===== config.mk =====
export PLATFORM = asap7
export DESIGN_NAME = atari_bus_initiator
export DESIGN_NICKNAME = d
export VERILOG_FILES = /design/src/rtl/atari_bus_pkg.sv /design/src/rtl/atari_phase_gen.sv /design/src/rtl/atari_bus_initiator.sv
export SDC_FILE = /design/constraint.sdc
export NUM_CORES = 1
export LEC_CHECK = 0
export BUFFER_PORTS_ARGS = -buffer_cell BUFx4_ASAP7_75t_R
export CORE_ASPECT_RATIO = 0.9
export CORE_MARGIN = 1.5
export CORE_UTILIZATION = 40
export CORNER = TC
export DETAILED_ROUTE_END_ITERATION = 10
export PLACE_DENSITY = 0.74
export SLEW_MARGIN = 15
export SYNTH_ARGS = -nofsm -noshare
export SYNTH_HDL_FRONTEND = slang
export SYNTH_SLANG_ARGS = --single-unit

===== constraint.sdc =====
# times in ps, capacitances in fF
create_clock -name clk -period 461 [get_ports clk]
set_input_delay 92.2 -clock clk [delete_from_list [all_inputs] [get_ports clk]]
set_output_delay 92.2 -clock clk [all_outputs]
set_load 0.5 [all_outputs]

===== src/rtl/atari_bus_pkg.sv =====
`default_nettype none
// ============================================================================
//  Module  : atari_bus_pkg
//  Purpose : Shared constants and types for the Atari 7800 cart-bus
//            initiator (phase timing defaults, decode bases, cycle kinds).
//  Ports   : none (package)
//  Revision: 1.0 - initial release
// ============================================================================
package atari_bus_pkg;

  // Default phi2 timing, in system clocks, at 27 MHz (~1.8 MHz bus).
  localparam int PHI2_LOW_CYC_DEF  = 7;
  localparam int PHI2_HIGH_CYC_DEF = 8;
  localparam int SAMPLE_EARLY_DEF  = 1;

  // Decode bases of the cartridge resources exercised by self-test.
  localparam logic [15:0] ROM_BASE   = 16'h4000;
  localparam logic [15:0] POKEY_BASE = 16'h0450;

  // Kind of bus cycle currently on the bus.
  typedef enum logic [1:0] {
    IDLE  = 2'd0,
    READ  = 2'd1,
    WRITE = 2'd2,
    DMA   = 2'd3
  } bus_cycle_e;

endpackage : atari_bus_pkg
`default_nettype wire


===== src/rtl/atari_phase_gen.sv =====
`default_nettype none
// ============================================================================
//  Module  : atari_phase_gen
//  Purpose : Free-running bus phase counter. Produces the registered phi2
//            clock and the strobes the transaction logic keys off.
//  Ports   : clk, reset      - system clock, async active-high reset
//            o_phi2          - registered phase-2 clock
//            o_boundary      - high on the last clk of a bus cycle (pc==P-1)
//            o_sample        - high on the clk whose ending edge samples d_in
//            o_hi_next       - next clk lies in the phi2-high window
//  Revision: 1.0 - initial release
// ============================================================================
module atari_phase_gen #(
  parameter int PHI2_LOW_CYC  = 7,
  parameter int PHI2_HIGH_CYC = 8,
  parameter int SAMPLE_EARLY  = 1
) (
  input  logic clk,
  input  logic reset,
  output logic o_phi2,
  output logic o_boundary,
  output logic o_sample,
  output logic o_hi_next
);

  localparam int P    = PHI2_LOW_CYC + PHI2_HIGH_CYC;
  localparam int PC_W = $clog2(P);

  logic [PC_W-1:0] r_pc;
  logic [PC_W-1:0] w_pc_next;
  logic            r_phi2;
  logic            w_hi_next;

  always_comb begin
    w_pc_next = (r_pc == PC_W'(P - 1)) ? '0 : r_pc + PC_W'(1);
    // phi2 is computed from the next count and registered so the pin
    // never sees decode glitches.
    w_hi_next = (w_pc_next >= PC_W'(PHI2_LOW_CYC));
  end

  always_ff @(posedge clk or posedge reset) begin
    if (reset) begin
      r_pc   <= '0;
      r_phi2 <= 1'b0;
    end else begin
      r_pc   <= w_pc_next;
      r_phi2 <= w_hi_next;
    end
  end

  assign o_phi2     = r_phi2;
  assign o_boundary = (r_pc == PC_W'(P - 1));
  assign o_sample   = (r_pc == PC_W'(P - 1 - SAMPLE_EARLY));
  assign o_hi_next  = w_hi_next;

endmodule : atari_phase_gen
`default_nettype wire


===== src/rtl/atari_bus_initiator.sv =====
`default_nettype none
// ============================================================================
//  Module  : atari_bus_initiator
//  Purpose : Atari 7800 CPU/MARIA bus-cycle generator. Converts a
//            request stream into 6502-style cycles on a/d/phi2/rw/halt and
//            reports completion (with read data) on a one-clk strobe.
//  Ports   : clk, reset                 - 27 MHz clock, async active-high reset
//            req_valid/req_ready        - request handshake (ready at pc==P-1)
//            req_addr/req_we/req_wdata  - address, write flag, write data
//            req_dma                    - MARIA DMA read (halt low), forces read
//            rsp_valid/rsp_rdata        - completion pulse and sampled data
//            a, d_out, d_oe, d_in       - address bus, data bus pad controls
//            phi2, rw, halt             - bus clock, read/write, DMA halt (low)
//  Revision: 1.0 - initial release
// ============================================================================
module atari_bus_initiator
  import atari_bus_pkg::*;
#(
  parameter int PHI2_LOW_CYC  = PHI2_LOW_CYC_DEF,
  parameter int PHI2_HIGH_CYC = PHI2_HIGH_CYC_DEF,
  parameter int SAMPLE_EARLY  = SAMPLE_EARLY_DEF
) (
  input  logic        clk,
  input  logic        reset,
  input  logic        req_valid,
  output logic        req_ready,
  input  logic [15:0] req_addr,
  input  logic        req_we,
  input  logic [7:0]  req_wdata,
  input  logic        req_dma,
  output logic        rsp_valid,
  output logic [7:0]  rsp_rdata,
  output logic [15:0] a,
  output logic [7:0]  d_out,
  output logic        d_oe,
  input  logic [7:0]  d_in,
  output logic        phi2,
  output logic        rw,
  output logic        halt
);

  logic        w_boundary;
  logic        w_sample;
  logic        w_hi_next;
  logic        w_accept;
  bus_cycle_e  w_req_type;

  bus_cycle_e  r_type;
  logic [15:0] r_a;
  logic [7:0]  r_d_out;
  logic        r_d_oe;
  logic        r_rw;
  logic        r_halt;
  logic        r_rsp_valid;
  logic [7:0]  r_rsp_rdata;

  atari_phase_gen #(
    .PHI2_LOW_CYC  (PHI2_LOW_CYC),
    .PHI2_HIGH_CYC (PHI2_HIGH_CYC),
    .SAMPLE_EARLY  (SAMPLE_EARLY)
  ) u_phase (
    .clk        (clk),
    .reset      (reset),
    .o_phi2     (phi2),
    .o_boundary (w_boundary),
    .o_sample   (w_sample),
    .o_hi_next  (w_hi_next)
  );

  assign req_ready = w_boundary & ~reset;
  assign w_accept  = req_valid & req_ready;

  // DMA wins over the write flag: a DMA request is always a read.
  always_comb begin
    w_req_type = READ;
    if (req_dma) begin
      w_req_type = DMA;
    end else if (req_we) begin
      w_req_type = WRITE;
    end
  end

  always_ff @(posedge clk or posedge reset) begin
    if (reset) begin
      r_type      <= IDLE;
      r_a         <= 16'h0000;
      r_d_out     <= 8'h00;
      r_d_oe      <= 1'b0;
      r_rw        <= 1'b1;
      r_halt      <= 1'b1;
      r_rsp_valid <= 1'b0;
      r_rsp_rdata <= 8'h00;
    end else begin
      // The response is keyed to the cycle type that is still on the bus,
      // so a dropped or idle cycle never produces a strobe.
      r_rsp_valid <= w_sample && (r_type != IDLE);
      if (w_sample && ((r_type == READ) || (r_type == DMA))) begin
        r_rsp_rdata <= d_in;
      end

      if (w_boundary) begin
        // Write data is held one clk into the following cycle.
        r_d_oe <= (r_type == WRITE);
        if (w_accept) begin
          r_type  <= w_req_type;
          r_a     <= req_addr;
          r_d_out <= req_wdata;
          r_rw    <= ~(req_we & ~req_dma);
          r_halt  <= ~req_dma;
        end else begin
          r_type  <= IDLE;
          r_rw    <= 1'b1;
          r_halt  <= 1'b1;
        end
      end else begin
        r_d_oe <= (r_type == WRITE) && w_hi_next;
      end
    end
  end

  assign a         = r_a;
  assign d_out     = r_d_out;
  assign d_oe      = r_d_oe;
  assign rw        = r_rw;
  assign halt      = r_halt;
  assign rsp_valid = r_rsp_valid;
  assign rsp_rdata = r_rsp_rdata;

endmodule : atari_bus_initiator
`default_nettype wire


# Yosys cells after proc, flatten, opt, wreduce, memory -nomap -nowiden
# Cells that the tools add are included.
dict set report op_classes {
  bitwise 6
  eq_ne 5
  add_sub_neg 1
  n_mux 7
  reduce_logical 6
  magnitude_cmp 1
}
# operator n
set ops {}
lappend ops {{$eq 4x4->1 const B} 2}
lappend ops {{$mux 2} 3}
lappend ops {{$add 4x1->4 const B} 1}
lappend ops {{$eq 2x2->1 const B} 2}
lappend ops {{$ge 4x3->1 const B} 1}
lappend ops {{$mux 4} 1}
lappend ops {{$and 1x1->1} 3}
lappend ops {{$logic_and 1x1->1} 3}
lappend ops {{$mux 1} 3}
lappend ops {{$not 1->1} 3}
lappend ops {{$eq 2x1->1 const B} 1}
lappend ops {{$reduce_and 2->1} 1}
lappend ops {{$reduce_bool 2->1} 1}
lappend ops {{$logic_or 1x1->1} 1}
dict set report totals {
  word_cells 36
  output_inout_bits 38
  register_bits 43
  in_bits 37
}

# Depth between registers and ports, before layout
# Gate-level depths: netlist of run 1.
dict set report logic_depth {
  depth_word 5
  depth_mapped 7
  depth_no_buf 4
}

# Cells and area by module
# Synthesis of run 1 repeated with hierarchy kept, for this count alone.
dict set report hier_totals {
  cells_unflattened 222
  area_unflattened_um2 30.676
}
# module area_per_inst_um2 n_inst cells_per_inst seq_area_each_um2
set by_module_without_submodules {}
lappend by_module_without_submodules {atari_bus_initiator 27.163 1 198 14.405}
lappend by_module_without_submodules {atari_phase_gen 3.514 1 24 1.895}

# Worst setup path before layout of run 1
# OpenSTA, ideal clock, no wires.
dict set report synth_path {
  path_type {input -> output}
  start {in reset}
  end {out req_ready}
  n_path_buf 0
  arrival_ps 268.7
  slack_ps 100.1
  t_required_ps 368.8
  cell_stages 2
  path_cell_list {INVx1 AND2x2}
}
dict set report synth_via {
  elab_chain_cells 2
}
# element line_no
set synth_lines {}
lappend synth_lines {{from (decl)} atari_bus_initiator.sv:24} ;# input logic reset,
lappend synth_lines {{$not 1->1} atari_bus_initiator.sv:70} ;# assign req_ready = w_boundary & ~reset;
lappend synth_lines {{$and 1x1->1} atari_bus_initiator.sv:70}
lappend synth_lines {{to (decl)} atari_bus_initiator.sv:26} ;# output logic req_ready,
# Every way passes these cells.

# Worst setup path in the final report of run 1
dict set report layout_path {
  start {reg u_phase.r_pc[2]}
  end {out req_ready}
}
dict set report layout_via {
  elab_chain_cells 2
}
# element line_no
set layout_lines {}
lappend layout_lines {{from (decl)} atari_phase_gen.sv:29} ;# logic [PC_W-1:0] r_pc;
lappend layout_lines {{from (signal assigned)} atari_phase_gen.sv:46} ;# r_pc <= w_pc_next;
lappend layout_lines {{$eq 4x4->1} atari_phase_gen.sv:52} ;# assign o_boundary = (r_pc == PC_W'(P - 1));
lappend layout_lines {{$and 1x1->1} atari_bus_initiator.sv:70}
# Every way passes these cells.

==> flow_summary.json, run 1 <==
{
  "critPathLaunchType": "register",
  "grt_pass1_vias": 1848,
  "cts-buffers-inserted": 5,
  "ys_top_cells_by_area": "DFFASRHQNx1, OA21x2, OR2x2",
  "vias": 1963,
  "grt_pass1_wl_microns": 905,
  "core_sq_um": 69.3,
  "setup_viol": 0,
  "io_pins": 75,
  "avgSynthCellArea_sq_um": 0.152,
  "tightest_slew_ps": 139,
  "cts-root-buf": "BUFx2",
  "peakVddDrop_uv": 1370,
  "cts_resized": 0,
  "drive_gt1_share_pct": 49.7,
  "finalSetupTns_ps": 0,
  "seq_area_frac_synth_pct": 57.2,
  "multi_input_area_sq_um": 8.76,
  "synth_top_cell_area_share_pct": 57.2,
  "crit_type": "reg -> out",
  "worst_path_max_delay_cell": "DFFASRHQNx1",
  "max_clock_freq_mhz": 2800,
  "detail-route-antenna-nets": 0,
  "worstHoldPathType": "reg -> reg",
  "die_h_microns": 11.0,
  "maxSlewHeadroom_pct": 56.7,
  "syn_inst": 188,
  "synth_seq_cells": 43,
  "drc": 0,
  "io_buffers": 74,
  "drv_cap": 0,
  "rsz0062_at_grt": "no",
  "cts.clk_slew.worst_paths_ps": 34,
  "skew_ps": 6.18,
  "grt-ovfl-total": 0,
  "num_rows": 29,
  "outcome": "finished, final reports clean",
  "clock-sinks": 43,
  "nFillCells": 374,
  "fin_crit_ps": 357,
  "nets": 340,
  "synth_largest_area_cell": "DFFASRHQNx1",
  "diodes": 0,
  "area_growth_pct": 36.1,
  "synth_most_common_cell": "INVx1",
  "grt_max_degree": 44,
  "ys.flop_type": "DFFASRHQNx1",
  "required_ps": 369,
  "initial_core_util_pct": 41.1,
  "leakage_nw": 29.3,
  "cts_htree_levels": 2,
  "dr.first_iter.drc_count": 51,
  "post-cts-setup-buffers": 0,
  "postCtsHoldBufs": 0,
  "postSynth.asyncResetShare_pct": 100,
  "cts_tree": "built",
  "clk_latency_ps": 53,
  "cts.path.max_buffers": 2,
  "yosys-top-cells-count": "INVx1, DFFASRHQNx1, OA21x2, OR2x2, NAND2x1",
  "fin_util_pct": 56.0,
  "synth_cell_types": 25,
  "routedWlPerCell_microns": 1.55,
  "route.m3.wl_microns": 248,
  "dp.final_hpwl_microns": 435,
  "fin_crit_sh_pct": 77.3,
  "wirelength_microns": 559,
  "regArea_sq_um": 16.3,
  "report.final.slew_viol_count": 0,
  "cp-end-kind": "primary output",
  "firstDrtPassIters": 2,
  "path_cells": "NOR2x1, AND3x1, AND2x2, BUFx4",
  "gp_congestion": 0.523,
  "yosysWarnings": 1,
  "max_stage_delay_ps": 90,
  "grtUsageTotal_pct": 5.35,
  "power.density_mw_per_mm2": 5060,
  "viasPerCell": 5.45,
  "syn_area_sq_um": 28.5,
  "dr.max_layer_used": "M5",
  "hold_violations": 0,
  "dieArea_sq_um": 131,
  "cp_max_fo": 7,
  "wl_m4_microns": 53,
  "crit_arrival_ps": 264,
  "wl_m2_microns": 219,
  "die-width_microns": 11.9
}
==> state kept, by name (all words and copies together), names as in the netlist <==
| name | flops |
|---|---|
| a | 16 |
| d_out | 8 |
| rsp_rdata | 8 |
| u_phase.r_pc | 4 |
| r_type | 2 |
| d_oe | 1 |
| halt | 1 |
| rsp_valid | 1 |
| rw | 1 |
| u_phase.o_phi2 | 1 |
==> critical path, delay by kind of cell (launching register included) <==
kind / cells / cell delay [ps]
buffers and inverters: 1 / 22
and+or+nand+nor: 3 / 99
DFF: 1 / 90
==> layer usage <==
metal	up-vias	GRT usage (%)
M3	109	9.48
M7	-	0
M4	46	2.12
M6	0	0
M2	1054	12.5
M1	754	-
M5	0	2.35
==> cells in the final DEF, fill, tap and decap left out, drive strengths merged <==
| master | netlist | layout |
|---|---|---|
| OA22 | 1 | 1 |
| OA211 | 2 | 2 |
| AOI21 | 1 | 1 |
| NAND2 | 8 | 8 |
| TIEHI | 1 | 43 |
| OA21 | 34 | 34 |
| DFFASRHQN | 43 | 43 |
| AO22 | 1 | 1 |
| AND2 | 2 | 2 |
| INV | 45 | 45 |
| OR5 | 2 | 2 |
| OR3 | 1 | 1 |
| OR2 | 26 | 26 |
| NOR2 | 1 | 1 |
| AND3 | 2 | 2 |
| BUF | 10 | 82 |
| AO21 | 3 | 3 |
| OAI21 | 1 | 1 |
| AOI22 | 1 | 1 |
| OAI22 | 1 | 1 |
| OR4 | 1 | 1 |
| XNOR2 | 1 | 1 |
==> per-stage QoR <==
stage	worst slack (ps)	cell area [sq um]	power, mW	instances	hold slack [ps]
floorplan	100	30.4	0.127	230	55.1
global placement	162	38.4	0.154	354	57.5
detailed placement	158	38.4	0.155	354	57.2
CTS	105	38.8	0.198	360	55.1
global route	92.1	38.8	0.204	360	57.5
finish	104	38.8	0.196	360	55.9
==> layout make-up <==
class | instances | share of cell area [%]
clock buffer | 6 | 1.13
tie | 43 | 4.84
timing repair buffer | 76 | 19.9
tap | 58 | 4.36
sequential | 43 | 42.0
multi-input combinational | 89 | 22.6
inverter | 45 | 5.22
==> kinds of logic after synthesis <==
group / share of synthesized area (%)
buffers and inverters: 12.0
AO/OA/AOI/OAI: 16.7
flip-flops: 57.2
AND/OR/NAND/NOR: 13.4
XOR/XNOR: 0.562
other: 0.153
==> power by group <==
part,switching [mW],internal [mW]
registers,0.00407,0.0981
logic,0.0168,0.0322
clock network,0.0316,0.0133
total,0.0525,0.144
==> worst paths after layout <==
check | from | endpoint | slack [ps] | cells past startpoint
max | u_phase.r_pc[2] | req_ready | 104 | 4
min | r_type[1] | rsp_valid | 56 | 1
max reg2reg | u_phase.r_pc[2] | a[15] | 148 | 5
min reg2reg | r_type[1] | rsp_valid | 56 | 1
max in group asynchronous | reset | rw | 310 | 3
min in group asynchronous | reset | u_phase.r_pc[2] | 84 | 3
(Power assumes the default switching activity.)
==> run 2, diff against run 1 <==
==> constraint.sdc (replaced) <==
# times in ps, capacitances in fF
create_clock -name clk -period 350 [get_ports clk]
set_input_delay 70 -clock clk [delete_from_list [all_inputs] [get_ports clk]]
set_output_delay 70 -clock clk [all_outputs]
set_load 0.5 [all_outputs]
==> run 2 against run 1 <==
Clock power is 120% higher. Sequential power is 32% higher. Utilization is 0.90 points higher. Wire length is 2.5% higher. Critical endpoint unchanged. Largest power group unchanged.
==> flow_summary.json, run 2 (synthesis gave the netlist of run 1 again) <==
{
  "cp-end-kind": "primary output",
  "grt_max_degree": 44,
  "cts_resized": 0,
  "report.final.slew_viol_count": 0,
  "max_stage_delay_ps": 94,
  "regToRegSetupSlack_ps": 68,
  "peakVddDrop_uv": 2040,
  "dieArea_sq_um": 131,
  "worstSetupPathDepth": 4,
  "hold_violations": 0,
  "firstDrtPassIters": 3,
  "maxSlewHeadroom_pct": 56.3,
  "postCtsHoldBufs": 0,
  "fin_crit_sh_pct": 96.2,
  "wl_m4_microns": 61,
  "clock-sinks": 43,
  "drv_cap": 0,
  "gp_congestion": 0.518,
  "drc": 0,
  "detail-route-antenna-nets": 0,
  "grt_pass1_wl_microns": 939,
  "cp_top_family": "flip-flops",
  "rsz0062_at_grt": "no",
  "reg2regPathDepth": 5,
  "max_clock_freq_mhz": 2970,
  "diodes": 0,
  "cp_max_fo": 10,
  "leakage_nw": 30.4,
  "final_cell_mix": "BUFx4, INVx1, DFFASRHQNx1, TIEHIx1, OA21x2",
  "cts-root-buf": "BUFx2",
  "largest_register_ffs": 16,
  "worstHoldPathType": "in -> reg",
  "vias": 1959,
  "post-cts-setup-buffers": 0,
  "initial_core_util_pct": 41.1,
  "r2r_end": "a[15]",
  "multi_input_area_sq_um": 8.76,
  "num_rows": 29,
  "grt_pass1_vias": 1939,
  "path_cells": "INVx1, AND3x1, AND2x2, BUFx4",
  "final_common_cell": "BUFx4",
  "crit_path_end": "req_ready",
  "crit_arrival_ps": 267,
  "routedWlPerCell_microns": 1.58,
  "route.m3.wl_microns": 249,
  "fin_util_pct": 56.9,
  "die_h_microns": 11.0,
  "area_growth_pct": 38.3,
  "cts_tree": "built",
  "required_ps": 280,
  "dp.final_hpwl_microns": 440,
  "outcome": "finished, final reports clean",
  "io_buffers": 74,
  "finalSetupTns_ps": 0,
  "cts_htree_levels": 2,
  "dr.max_layer_used": "M5",
  "io_pins": 75,
  "nets": 341,
  "critPathLaunchType": "register",
  "drive_gt1_share_pct": 50.2,
  "core_sq_um": 69.3,
  "cts-buffers-inserted": 5,
  "skew_ps": 5.63,
  "power.density_mw_per_mm2": 7500,
  "grtUsageTotal_pct": 5.62,
  "fin_crit_ps": 337,
  "worstSetupStartpoint": "u_phase.r_pc[3]",
  "clk_latency_ps": 55,
  "grt-ovfl-total": 0,
  "r2r_start": "u_phase.r_pc[2]",
  "viasPerCell": 5.40,
  "path_buf_inv": 2,
  "cts.path.max_buffers": 2,
  "regArea_sq_um": 16.3,
  "crit_type": "reg -> out",
  "cts.clk_slew.worst_paths_ps": 39,
  "wl_m2_microns": 221,
  "worst_path_max_delay_cell": "DFFASRHQNx1",
  "wirelength_microns": 573,
  "tightest_slew_ps": 140,
  "dr.first_iter.drc_count": 54,
  "setup_viol": 0,
  "die-width_microns": 11.9,
  "nFillCells": 400
}
run 2: area by class of cell:
| class | instances | share of cell area [%] |
|---|---|---|
| clock buffers | 8 | 2.48 |
| inverters | 45 | 5.14 |
| multi-input cells | 89 | 22.2 |
| flip-flops and latches | 43 | 41.3 |
| well taps | 58 | 4.29 |
| tie cells | 43 | 4.77 |
| repair buffers | 77 | 19.8 |
run 2: worst reg2reg max path, stage delays in order (launching register included):
cell and delay (ps):
DFFASRHQNx1 88, OR2x2 39, OR5x1 63, BUFx3 39, OR2x2 33, OA21x2 17
run 2: worst min-delay path by stage:
| stage | cells after the start | slack (ps) | end | startpoint |
|---|---|---|---|---|
| after detailed placement | 1 | 57 | rsp_valid | r_type[1] |
| after CTS | 2 | 37 | rsp_rdata[1] | d_in[1] |
| after floorplan | 1 | 55 | rsp_valid | r_type[1] |
| after global routing | 2 | 34 | rsp_rdata[3] | d_in[3] |
| final | 2 | 39 | rsp_rdata[7] | d_in[7] |
| after global placement | 1 | 56 | rsp_valid | r_type[1] |
run 2: stage by stage:
stage	hold slack [ps]	power, mW	cell area, sq um	setup WS, ps	instances
finish	39.1	0.296	39.5	13.5	363
global route	34.2	0.307	39.5	0.409	363
CTS	37.0	0.299	39.5	12.4	363
detailed placement	56.5	0.204	38.5	75.4	355
global placement	55.7	0.203	38.5	77.4	355
floorplan	55.1	0.167	30.4	33.5	230
run 2: power breakdown:
group / switching [mW] / leakage [nW] / internal (mW)
sequential: 0.00539 / 7.62 / 0.129
clock: 0.0464 / 1.26 / 0.0504
combinational: 0.0222 / 21.5 / 0.0425
total: 0.0740 / 30.4 / 0.222
run 2: metal layers:
metal / global-route usage, % / vias up
M7: 0 / -
M6: 0 / 0
M5: 2.63 / 0
M4: 2.71 / 44
M3: 10.3 / 122
M2: 12.1 / 1035
M1: - / 758
